===== src/rtl/iiitb_r4_booth_mul.sv =====
// ============================================================================
// Module   : iiitb_r4_booth_mul
// Brief    : Radix-4 Booth sequential multiplier, signed/unsigned, valid/ready.
// Revision : 1.0
// ============================================================================
`default_nettype none

module iiitb_r4_booth_mul #(
    parameter int WIDTH = 8
) (
    input  logic               clk,
    input  logic               reset_n,
    input  logic               in_valid,
    output logic               in_ready,
    input  logic               signed_mode,
    input  logic [WIDTH-1:0]   M,
    input  logic [WIDTH-1:0]   Q,
    input  logic               clear,
    output logic               out_valid,
    input  logic               out_ready,
    output logic [2*WIDTH-1:0] P,
    output logic               busy
);

    localparam int E    = WIDTH + 2;
    localparam int ITER = E / 2;
    localparam int CW   = $clog2(ITER + 1);

    generate
        if ((WIDTH < 4) || ((WIDTH % 2) != 0)) begin : g_width_check
            $error("iiitb_r4_booth_mul: WIDTH must be even and >= 4");
        end
    endgenerate

    typedef enum logic [1:0] {
        IDLE = 2'd0,
        CALC = 2'd1,
        DONE = 2'd2
    } state_t;

    state_t          state;
    logic [E-1:0]    m_ext;
    logic [E-1:0]    q_reg;
    logic [E+1:0]    a_reg;
    logic            q_m1;
    logic [CW-1:0]   count;

    logic [E-1:0]    m_in_ext;
    logic [E-1:0]    q_in_ext;
    logic [E+1:0]    m_wide;
    logic [E+1:0]    term;
    logic [E+1:0]    sum;
    logic [E+1:0]    a_next;
    logic [E-1:0]    q_next;

    // Unsigned operands get two zero bits on top so the Booth recoding sees them as positive.
    assign m_in_ext = {{2{signed_mode & M[WIDTH-1]}}, M};
    assign q_in_ext = {{2{signed_mode & Q[WIDTH-1]}}, Q};

    always_comb begin
        m_wide = {{2{m_ext[E-1]}}, m_ext};
        case ({q_reg[1:0], q_m1})
            3'b001, 3'b010: term = m_wide;
            3'b011:         term = m_wide << 1;
            3'b100:         term = -(m_wide << 1);
            3'b101, 3'b110: term = -m_wide;
            default:        term = '0;
        endcase
        sum    = a_reg + term;
        a_next = {{2{sum[E+1]}}, sum[E+1:2]};
        q_next = {sum[1:0], q_reg[E-1:2]};
    end

    always_ff @(posedge clk or negedge reset_n) begin
        if (!reset_n) begin
            state     <= IDLE;
            in_ready  <= 1'b1;
            out_valid <= 1'b0;
            busy      <= 1'b0;
            P         <= '0;
            m_ext     <= '0;
            q_reg     <= '0;
            a_reg     <= '0;
            q_m1      <= 1'b0;
            count     <= '0;
        end else if (clear) begin
            state     <= IDLE;
            in_ready  <= 1'b1;
            out_valid <= 1'b0;
            busy      <= 1'b0;
        end else begin
            case (state)
                IDLE: begin
                    if (in_valid) begin
                        m_ext    <= m_in_ext;
                        q_reg    <= q_in_ext;
                        a_reg    <= '0;
                        q_m1     <= 1'b0;
                        count    <= CW'(ITER);
                        in_ready <= 1'b0;
                        busy     <= 1'b1;
                        state    <= CALC;
                    end
                end
                CALC: begin
                    a_reg <= a_next;
                    q_reg <= q_next;
                    q_m1  <= q_reg[1];
                    count <= count - 1'b1;
                    if (count == CW'(1)) begin
                        // Product is the low 2*WIDTH bits of {A,Q} after the last shift.
                        P         <= {a_next[2*WIDTH-E-1:0], q_next};
                        out_valid <= 1'b1;
                        busy      <= 1'b0;
                        state     <= DONE;
                    end
                end
                DONE: begin
                    if (out_ready) begin
                        out_valid <= 1'b0;
                        in_ready  <= 1'b1;
                        state     <= IDLE;
                    end
                end
                default: begin
                    state     <= IDLE;
                    in_ready  <= 1'b1;
                    out_valid <= 1'b0;
                    busy      <= 1'b0;
                end
            endcase
        end
    end

endmodule

`default_nettype wire


===== config.mk =====
export PLATFORM = ihp-sg13g2
export DESIGN_NAME = iiitb_r4_booth_mul
export DESIGN_NICKNAME = d
export VERILOG_FILES = /design/src/rtl/iiitb_r4_booth_mul.sv
export SDC_FILE = /design/constraint.sdc
export NUM_CORES = 1
export LEC_CHECK = 0
export BUFFER_PORTS_ARGS = -buffer_cell sg13g2_buf_2
export CAP_MARGIN = 20
export CORE_ASPECT_RATIO = 0.5
export CORE_UTILIZATION = 35
export CTS_BUF_LIST = sg13g2_buf_2 sg13g2_buf_4 sg13g2_buf_8
export DETAILED_ROUTE_END_ITERATION = 8
export PLACE_DENSITY = 0.61
export REMOVE_ABC_BUFFERS = 1
export SYNTH_ARGS = -nofsm -noshare
export SYNTH_HDL_FRONTEND = slang
export SYNTH_SLANG_ARGS = --single-unit
export TNS_END_PERCENT = 50

===== constraint.sdc =====
create_clock -name clk -period 5.78 [get_ports clk]
set_input_delay 0.867 -clock clk [delete_from_list [all_inputs] [get_ports clk]]
set_output_delay 0.867 -clock clk [all_outputs]
set_load 0.03 [all_outputs]

==> run_results.csv, run 1 <==
group,metric,value,unit
sta,fin_ws,3.47,ns
worst_setup_path,required,5.84,ns
clocking,insertion_delay,0.17,ns
route,ant_nets,0,
sta,fin_crit,2.31,ns
power_and_ir_drop,p_clk_share,13.6,%
clocking,post-cts-setup-buffers,0,
sta,drv_fanout,0,
logic_synthesis,yosysMostFrequentCell,"dfrbpq_1",
sta,rsz0062_at_grt,"no",
min_path,min_path_type,"flop to flop",
clocking,post_cts_resize_count,0,
sta,whs,0.298,ns
min_path,whs_path_depth,2,
logic_synthesis,seq_area_frac_synth,46.5,%
power_and_ir_drop,p_leak,602,nW
logic_synthesis,synthTopCellsByCount,"dfrbpq_1, o21ai_1, nor2_1, nand2_1",
sta,hold_viol_final,0,
floorplanning,core_area,15500,sq um
clocking,htreeDepth,3,
global_routing,grt_util_all_layers,5.38,%
logic_synthesis,ys_types,28,
min_path,whs_endpoint,"a_reg[6]",
finish,utilization,40.2,%
worst_setup_path,crit_path_start_kind,"flop",
worst_setup_path,rr_worst_depth,12,
logic_synthesis,synth_area,5590,sq um
route,drtIter0Drc,209,
power_and_ir_drop,switching_share,32.2,%
clocking,clk_pin_slew_worst_paths,0.03,ns
finish,area_growth_syn_to_layout,11.3,%
floorplanning,num_io_pins,41,
logic_synthesis,synth_top_cell_by_area,"dfrbpq_1",
sta,timing.final.crit_share,40.0,%
clocking,cts_tree,"done",
finish,antenna_cells,0,
sta,setup_tns,0,ns
route,finalWirelength,10500,um
logic_synthesis,yosys_warnings,1,
sta,skew,0.00294,ns
worst_setup_path,timing.rr.end,"a_reg[7]",
finish,drive_gt1_share,12.2,%
sta,max_slew_margin,80.9,%
sta,fmax,433,MHz
logic_synthesis,synthFlopType,"dfrbpq_1",
power_and_ir_drop,p_sw,0.489,mW
worst_setup_path,r2r-start,"q_reg[1]",
clocking,root_buffer,"buf_8",
worst_setup_path,crit_path_max_fanout,8,
power_and_ir_drop,powerDensity,245,nW/um^2
finish,largest_register_ffs,16,
logic_synthesis,synthCells,354,
clocking,clock_sinks,53,
logic_synthesis,synth_top_area_share,46.5,%
logic_synthesis,netlist_top_cells_area,"dfrbpq_1, mux2_1, o21ai_1",
run_status,outcome,"finished clean",
floorplanning,rows,23,
floorplanning,initial_utilization,36.1,%
placed_design,io_buffers,40,
route,dr_wl_metal4,145,um
sta,slew_violations,0,
sta,tightest_slew,0.479,ns
route,via_per_inst,6.32,
clocking,cts_made_buffers,9,
floorplanning,nWellTaps,0,
clocking,cts_hold_buffers,0,
min_path,min-delay-start,"a_reg[6]",
route,drcViolationCount,0,
route,top_layer_used,"Metal5",
global_routing,antenna_found_initial,0,
clocking,cts_buffer_depth,2,
floorplanning,die_width,214,um
worst_setup_path,worstPathArrival,2.37,ns
logic_synthesis,postSynthAreaPerCell,15.8,sq um
placed_design,place_congestion,0.483,
route,wl_metal3,4960,um
global_routing,grt_pass1_vias,2744,
placed_design,dp_slack,3.48,ns
global_routing,grt_pass1_wl,16700,um
global_routing,grt_max_degree,9,
worst_setup_path,end_kind,"flop",
route,vias,2634,
power_and_ir_drop,ir_drop,2.56,mV
floorplanning,die_height,124,um
power_and_ir_drop,p_comb_share,37.4,%
floorplanning,die_area,26600,sq um
worst_setup_path,rrSetupSlack,3.47,ns
finish,final_net_count,438,
route,routedWlPerCell,25.1,um
run,cap_violations,0,
route,drtPass1Iterations,4,
worst_setup_path,cp-startpoint,"q_reg[1]",
power_and_ir_drop,seqPwrFrac,49.0,%
power_and_ir_drop,cellInternalPower,1.03,mW
sta,setup_violations,0,
global_routing,grt_overflow,0,
logic_synthesis,ys_ff_latch,53,
placed_design,dp_hpwl,8200,um
worst_setup_path,crit_type,"flop to flop",
route,metal2_length,5350,um
finish,nFillCells,1002,
-- placed cells by master, fill, tap and decap left out, types with 3 or more instances in the layout --
master,instances
buf_2,40
nand3_1,7
mux2_1,23
dfrbpq_1,53
buf_1,30
nor4_1,4
a221oi_1,6
nand2b_1,6
o21ai_1,46
buf_8,9
xor2_1,3
inv_1,25
nor2_1,36
a22oi_1,16
a21oi_1,23
nor2b_1,6
xnor2_1,17
nor3_1,9
or2_1,6
a21o_1,4
nand2_1,27
and2_1,12
-- layer usage --
layer,track usage [%],up-vias
Metal1,-,1390
Metal2,12.6,1193
Metal3,9.20,45
Metal4,0,6
Metal5,0,-
-- stage by stage --
step	std cells	power, mW	cell area (sq um)
finish	417	1.52	6220
global route	417	1.62	6220
CTS	417	1.53	6220
detailed placement	405	1.32	5990
global placement	405	1.32	5990
floorplan	335	1.15	5410
-- kinds of logic after synthesis --
group	count (synthesis)	synth area share, %
and+or+nand+nor	122	18.8
AOI/OAI and AO/OA	95	16.8
DFF	53	46.5
buffers and inverters	41	5.36
muxes	23	7.47
xor gates and xnor gates	20	5.19
-- critical path, stage by stage (launching register included) --
cell and delay [ns]:
dfrbpq_1 0.21, buf_1 0.16, buf_1 0.20, a21oi_1 0.10, a21o_1 0.12, a221oi_1 0.26, a221oi_1 0.17, o21ai_1 0.14
a21o_1 0.15, a22oi_1 0.09, nor3_2 0.20, mux2_1 0.20, or4_1 0.19
-- worst max-delay path by stage --
stage	to	slack [ns]	cells after the start
floorplan	a_reg[7]	3.70	11
global placement	a_reg[7]	3.55	12
detailed placement	a_reg[7]	3.48	13
CTS	a_reg[7]	3.49	12
global route	a_reg[7]	3.24	12
finish	a_reg[7]	3.47	12
-- cell type report --
type                    count  area [sq um]  area share, %
clock buffers               9           212           3.41
flip-flops and latches     53          2600           41.7
multi-input cells         260          2690           43.3
inverters                  22           120           1.93
repair buffers             70           581           9.33
clock inverters             3          16.3          0.263
-- power by group through the flow --
stage                     Clock [mW]  Sequential, mW  Combinational, mW
after detailed placement           0           0.751              0.570
after global placement             0           0.749              0.570
final                          0.207           0.746              0.569
after CTS                      0.212           0.747              0.574
after global routing           0.227           0.760              0.633
after floorplan                    0           0.798              0.348
Note: power is estimated with default switching activity, not from simulation.
==> run 2, diff against run 1 <==
- ABC_AREA: default -> 1
- PLACE_DENSITY: 0.61 -> 0.62
- clock period: 5.78 -> 2.23 ns (I/O delays scaled with it)
==> run_results.csv, run 2 <==
group,metric,value,unit
logic_synthesis,seq_area_frac_synth,49.9,%
sta,fin_crit,1.83,ns
finish,final_common_cell,"nand2_1",
finish,final_net_count,416,
worst_setup_path,required,2.29,ns
sta,max_slew_margin,86.8,%
power_and_ir_drop,powerDensity,651,nW/um^2
sta,fmax,547,MHz
floorplanning,die_area,25100,sq um
global_routing,grt_util_all_layers,5.14,%
finish,final_cell_mix,"nand2_1, dfrbpq_1, inv_1, buf_2, o21ai_1",
worst_setup_path,rrSetupSlack,0.40,ns
route,via_per_inst,5.76,
worst_setup_path,crit_path_start_kind,"flop",
finish,utilization,41.0,%
sta,hold_viol_final,0,
power_and_ir_drop,p_leak,555,nW
route,vias,2275,
logic_synthesis,synthFlopType,"dfrbpq_1",
route,drtPass1Iterations,4,
logic_synthesis,yosysMostFrequentCell,"nand2_1",
min_path,whs_path_depth,2,
logic_synthesis,ys_ff_latch,53,
clocking,clock_sinks,53,
worst_setup_path,worstPathArrival,1.89,ns
route,wl_metal3,4160,um
logic_synthesis,synth_area,5200,sq um
finish,area_growth_syn_to_layout,12.8,%
logic_synthesis,synth_top_cell_by_area,"dfrbpq_1",
run_status,outcome,"finished clean",
clocking,cts_buffer_depth,2,
placed_design,io_buffers,40,
global_routing,antenna_found_initial,0,
route,routedWlPerCell,23.1,um
floorplanning,initial_utilization,36.4,%
run,cap_violations,0,
finish,drive_gt1_share,18.7,%
clocking,root_buffer,"buf_8",
finish,nFillCells,892,
logic_synthesis,synth_top_area_share,49.9,%
finish,antenna_cells,0,
global_routing,grt_max_degree,9,
placed_design,dp_hpwl,7110,um
floorplanning,num_io_pins,41,
worst_setup_path,rr_worst_depth,22,
clocking,clk_pin_slew_worst_paths,0.03,ns
worst_setup_path,crit_type,"flop to flop",
sta,timing.final.crit_share,82.0,%
logic_synthesis,synthCells,332,
power_and_ir_drop,ir_drop,22.5,mV
floorplanning,rows,22,
route,ant_nets,0,
logic_synthesis,postSynthAreaPerCell,15.7,sq um
route,metal2_length,4890,um
route,drtIter0Drc,107,
worst_setup_path,r2r-start,"q_reg[0]",
min_path,min_path_type,"flop to flop",
sta,tightest_slew,0.331,ns
route,drcViolationCount,0,
floorplanning,nWellTaps,0,
sta,setup_tns,0,ns
logic_synthesis,synthTopCellsByCount,"nand2_1, dfrbpq_1, inv_1, o21ai_1, mux2_1",
clocking,cts_made_buffers,9,
sta,slew_violations,0,
global_routing,grt_pass1_wl,14700,um
worst_setup_path,end_kind,"flop",
sta,whs,0.287,ns
floorplanning,core_area,14300,sq um
finish,largest_register_ffs,16,
clocking,post_cts_resize_count,0,
sta,setup_violations,0,
logic_synthesis,ys_types,29,
placed_design,place_congestion,0.474,
floorplanning,die_width,207,um
floorplanning,die_height,121,um
global_routing,grt_pass1_vias,2449,
clocking,post-cts-setup-buffers,0,
worst_setup_path,crit_path_max_fanout,7,
sta,rsz0062_at_grt,"no",
route,finalWirelength,9110,um
min_path,whs_endpoint,"P[11]",
route,dr_wl_metal4,68,um
min_path,min-delay-start,"P[11]",
clocking,cts_hold_buffers,0,
clocking,cts_tree,"done",
global_routing,grt_overflow,0,
worst_setup_path,timing.rr.end,"a_reg[10]",
logic_synthesis,netlist_top_cells_area,"dfrbpq_1, nand2_1, mux2_1",
logic_synthesis,yosys_warnings,1,
clocking,insertion_delay,0.18,ns
sta,drv_fanout,0,
sta,skew,0.00434,ns
clocking,htreeDepth,3,
[run 2: cell types whose count changed after synthesis, sizes merged, moves of 7 or more]
| cell | before | now |
|---|---|---|
| nand2 | 27 | 79 |
| inv | 22 | 41 |
| nor2 | 36 | 20 |
| o21ai | 46 | 32 |
| a21oi | 23 | 11 |
| buf | 19 | 7 |
| and2 | 12 | 1 |
| nand3 | 7 | 14 |
[run 2: worst max-delay path by stage]
| stage | from | end | slack [ns] | cells past startpoint |
|---|---|---|---|---|
| 2_1_floorplan | state[0] | P[10] | 0.50 | 6 |
| 3_3_place_gp | state[0] | P[10] | 0.28 | 7 |
| 3_5_place_dp | state[0] | P[10] | 0.36 | 7 |
| 4_1_cts | state[0] | P[10] | 0.34 | 7 |
| 5_1_grt | state[0] | P[10] | 0.15 | 7 |
| 6_report | q_reg[0] | a_reg[10] | 0.40 | 22 |
[run 2: per-stage QoR]
step / setup slack (ns) / power (mW) / instances / area, sq um
2_1_floorplan: 0.497 / 2.93 / 325 / 5140
3_3_place_gp: 0.285 / 3.29 / 383 / 5640
3_5_place_dp: 0.362 / 3.29 / 383 / 5640
4_1_cts: 0.340 / 3.84 / 395 / 5860
5_1_grt: 0.148 / 4.05 / 395 / 5860
6_report: 0.401 / 3.82 / 395 / 5860
[run 2: where the power goes]
group          switching (mW)  internal (mW)
Clock                   0.238          0.301
Sequential              0.159           1.77
Combinational           0.814          0.536
Total                    1.21           2.61
[run 2: worst max-delay path, cell delays in order, from the launching register on]
cell and delay (ns):
dfrbpq_1 0.23, inv_4 0.04, nand2_2 0.05, nand2_2 0.08, nor2_2 0.15, a22oi_1 0.12
nand2_2 0.06, xnor2_1 0.14, nand2_2 0.08, nand2_2 0.05, nand2_2 0.05, nand2_2 0.05
nand2_2 0.05, nand2_2 0.05, nand2_2 0.05, nand3_1 0.06, nand3_1 0.14, nand2_2 0.07
nand2_2 0.06, nand2_2 0.04, nand2_2 0.04, nand2_2 0.03, o21ai_1 0.04
[run 2: metal layers]
layer | track usage, % | share of wire [%]
Metal5 | 0 | 0
Metal4 | 0 | 0.75
Metal3 | 8.68 | 46
Metal2 | 12.3 | 54
[run 2: cell families after synthesis]
family	Yosys count	synth area share [%]
compound gates	59	11.0
xor+xnor	20	5.58
buf+inv	48	5.69
flops	53	49.9
mux	17	5.93
simple gates	135	21.9
[run 2: cell type report]
class	instances	area [sq um]	share of cell area, %
flip-flops and latches	53	2600	44.3
multi-input cells	231	2310	39.4
repair buffers	58	495	8.45
inverters	41	236	4.02
clock buffers	9	212	3.62
clock inverters	3	16.3	0.278
==> run 3, diff against run 2 <==
- clock period: 2.23 -> 1.8 ns (I/O delays scaled with it)
==> run_results.csv, run 3 (synthesis results as in run 2) <==
group,metric,value,unit
run_status,outcome,"finished clean",
floorplanning,initial_utilization,36.4,%
sta,fin_crit,1.79,ns
worst_setup_path,crit_type,"flop to flop",
finish,final_common_cell,"nand2_1",
finish,fin_cells,424,
finish,regArea,2600,sq um
finish,area_growth_syn_to_layout,17.9,%
route,drtIter0Drc,169,
run,cap_violations,0,
route,ant_nets,0,
sta,fin_ws,0.0117,ns
sta,setup_violations,0,
finish,antenna_cells,0,
global_routing,grt_overflow,0,
worst_setup_path,crit_path_max_fanout,4,
finish,final_net_count,445,
floorplanning,core_area,14300,sq um
clocking,cts_buffer_depth,2,
floorplanning,die_width,207,um
min_path,min_path_type,"primary input to flop",
route,finalWirelength,9570,um
worst_setup_path,worstPathArrival,1.85,ns
sta,timing.final.crit_share,99.4,%
clocking,clk_pin_slew_worst_paths,0.03,ns
sta,fmax,559,MHz
finish,largest_register_ffs,16,
min_path,whs_path_depth,3,
route,dr_wl_metal4,178,um
floorplanning,die_height,121,um
worst_setup_path,required,1.86,ns
worst_setup_path,crit_path_start_kind,"flop",
route,drtPass1Iterations,4,
clocking,cts_tree,"done",
worst_setup_path,rr_worst_depth,21,
worst_setup_path,timing.rr.end,"a_reg[7]",
placed_design,place_inst,399,
route,metal2_length,5150,um
clocking,htreeDepth,3,
global_routing,antenna_found_initial,0,
global_routing,grt_pass1_wl,15100,um
finish,multi_input_area,2330,sq um
global_routing,grt_pass1_vias,2488,
worst_setup_path,rrSetupSlack,0.01,ns
placed_design,dp_slack,0.0240,ns
clocking,insertion_delay,0.18,ns
sta,drv_fanout,0,
power_and_ir_drop,ir_drop,12.2,mV
clocking,clock_sinks,53,
route,drcViolationCount,0,
placed_design,place_congestion,0.473,
sta,skew,0.00469,ns
sta,slew_violations,0,
clocking,root_buffer,"buf_8",
floorplanning,die_area,25100,sq um
clocking,cts_hold_buffers,0,
sta,max_slew_margin,89.5,%
power_and_ir_drop,p_leak,533,nW
min_path,whs_endpoint,"q_reg[5]",
floorplanning,rows,22,
global_routing,grt_max_degree,9,
finish,nFillCells,925,
power_and_ir_drop,powerDensity,799,nW/um^2
sta,hold_viol_final,0,
route,via_per_inst,5.77,
route,routedWlPerCell,22.6,um
route,wl_metal3,4230,um
placed_design,io_buffers,40,
placed_design,dp_hpwl,7420,um
floorplanning,nWellTaps,0,
sta,tightest_slew,0.263,ns
min_path,min-delay-start,"Q[5]",
clocking,cts_made_buffers,9,
worst_setup_path,r2r-start,"q_m1",
sta,rsz0062_at_grt,"yes",
global_routing,grt_util_all_layers,5.29,%
sta,setup_tns,0,ns
finish,final_cell_mix,"nand2_1, dfrbpq_1, buf_2, buf_1, inv_1",
finish,drive_gt1_share,20.5,%
floorplanning,num_io_pins,41,
route,vias,2446,
worst_setup_path,end_kind,"flop",
## run 3: final cells by class
| type | count | share of cell area, % |
|---|---|---|
| clock buffer | 9 | 3.46 |
| clock inverter | 3 | 0.266 |
| inverter | 41 | 3.88 |
| multi-input combinational | 231 | 38.1 |
| sequential | 53 | 42.5 |
| timing repair buffer | 87 | 11.8 |
## run 3: per-layer routing
layer	global-route usage (%)	share of wire, %
Metal5	0	0
Metal4	0	1.9
Metal3	8.44	44
Metal2	13.3	54
## run 3: repair_timing
action / CTS / global route
gates resized for setup: 0 / 13
endpoints found under the setup margin: 0 / 7
setup buffers: 0 / 13
## run 3: worst max-delay path by stage
stage / end / slack (ns) / start / cells past startpoint
3_5_place_dp: a_reg[10] / 0.02 / q_reg[0] / 22
5_1_grt: a_reg[7] / -0.13 / q_m1 / 21
4_1_cts: a_reg[7] / 0.001 / q_reg[0] / 21
6_report: a_reg[7] / 0.01 / q_m1 / 21
2_1_floorplan: P[10] / 0.07 / state[0] / 6
3_3_place_gp: a_reg[10] / 0.07 / q_reg[0] / 22
## run 3: critical path, stage by stage, from the launching register on
cell and delay, ns:
dfrbpq_1 0.21, nor2_1 0.11, nand2_2 0.10, nand2_1 0.05, nand2_1 0.05, nand2_1 0.08
nor3_2 0.06, o21ai_1 0.15, nand2_2 0.09, nand2_2 0.05, nand2_2 0.05, nand2_2 0.05
nand2_2 0.05, nand2_2 0.04, nand2_2 0.05, nand3_1 0.06, nand3_1 0.14, nand2_2 0.06
nand2_2 0.06, nand3_1 0.04, nand3_1 0.08, nand2_1 0.05
## run 3: report_power, final
| part | switching, mW | internal [mW] |
|---|---|---|
| clock | 0.301 | 0.374 |
| combinational | 1.07 | 0.760 |
| sequential | 0.198 | 2.20 |
## run 3: stage by stage
stage / hold slack, ns / total power [mW] / cell area (sq um) / utilization (%)
floorplan: 0.277 / 3.63 / 5140 / -
global placement: 0.281 / 4.11 / 5750 / 40.3
detailed placement: 0.283 / 4.12 / 5750 / 40.3
global route: 0.263 / 5.20 / 6130 / 42.9
finish: 0.272 / 4.90 / 6130 / 42.9
CTS: 0.261 / 4.81 / 5980 / 41.9
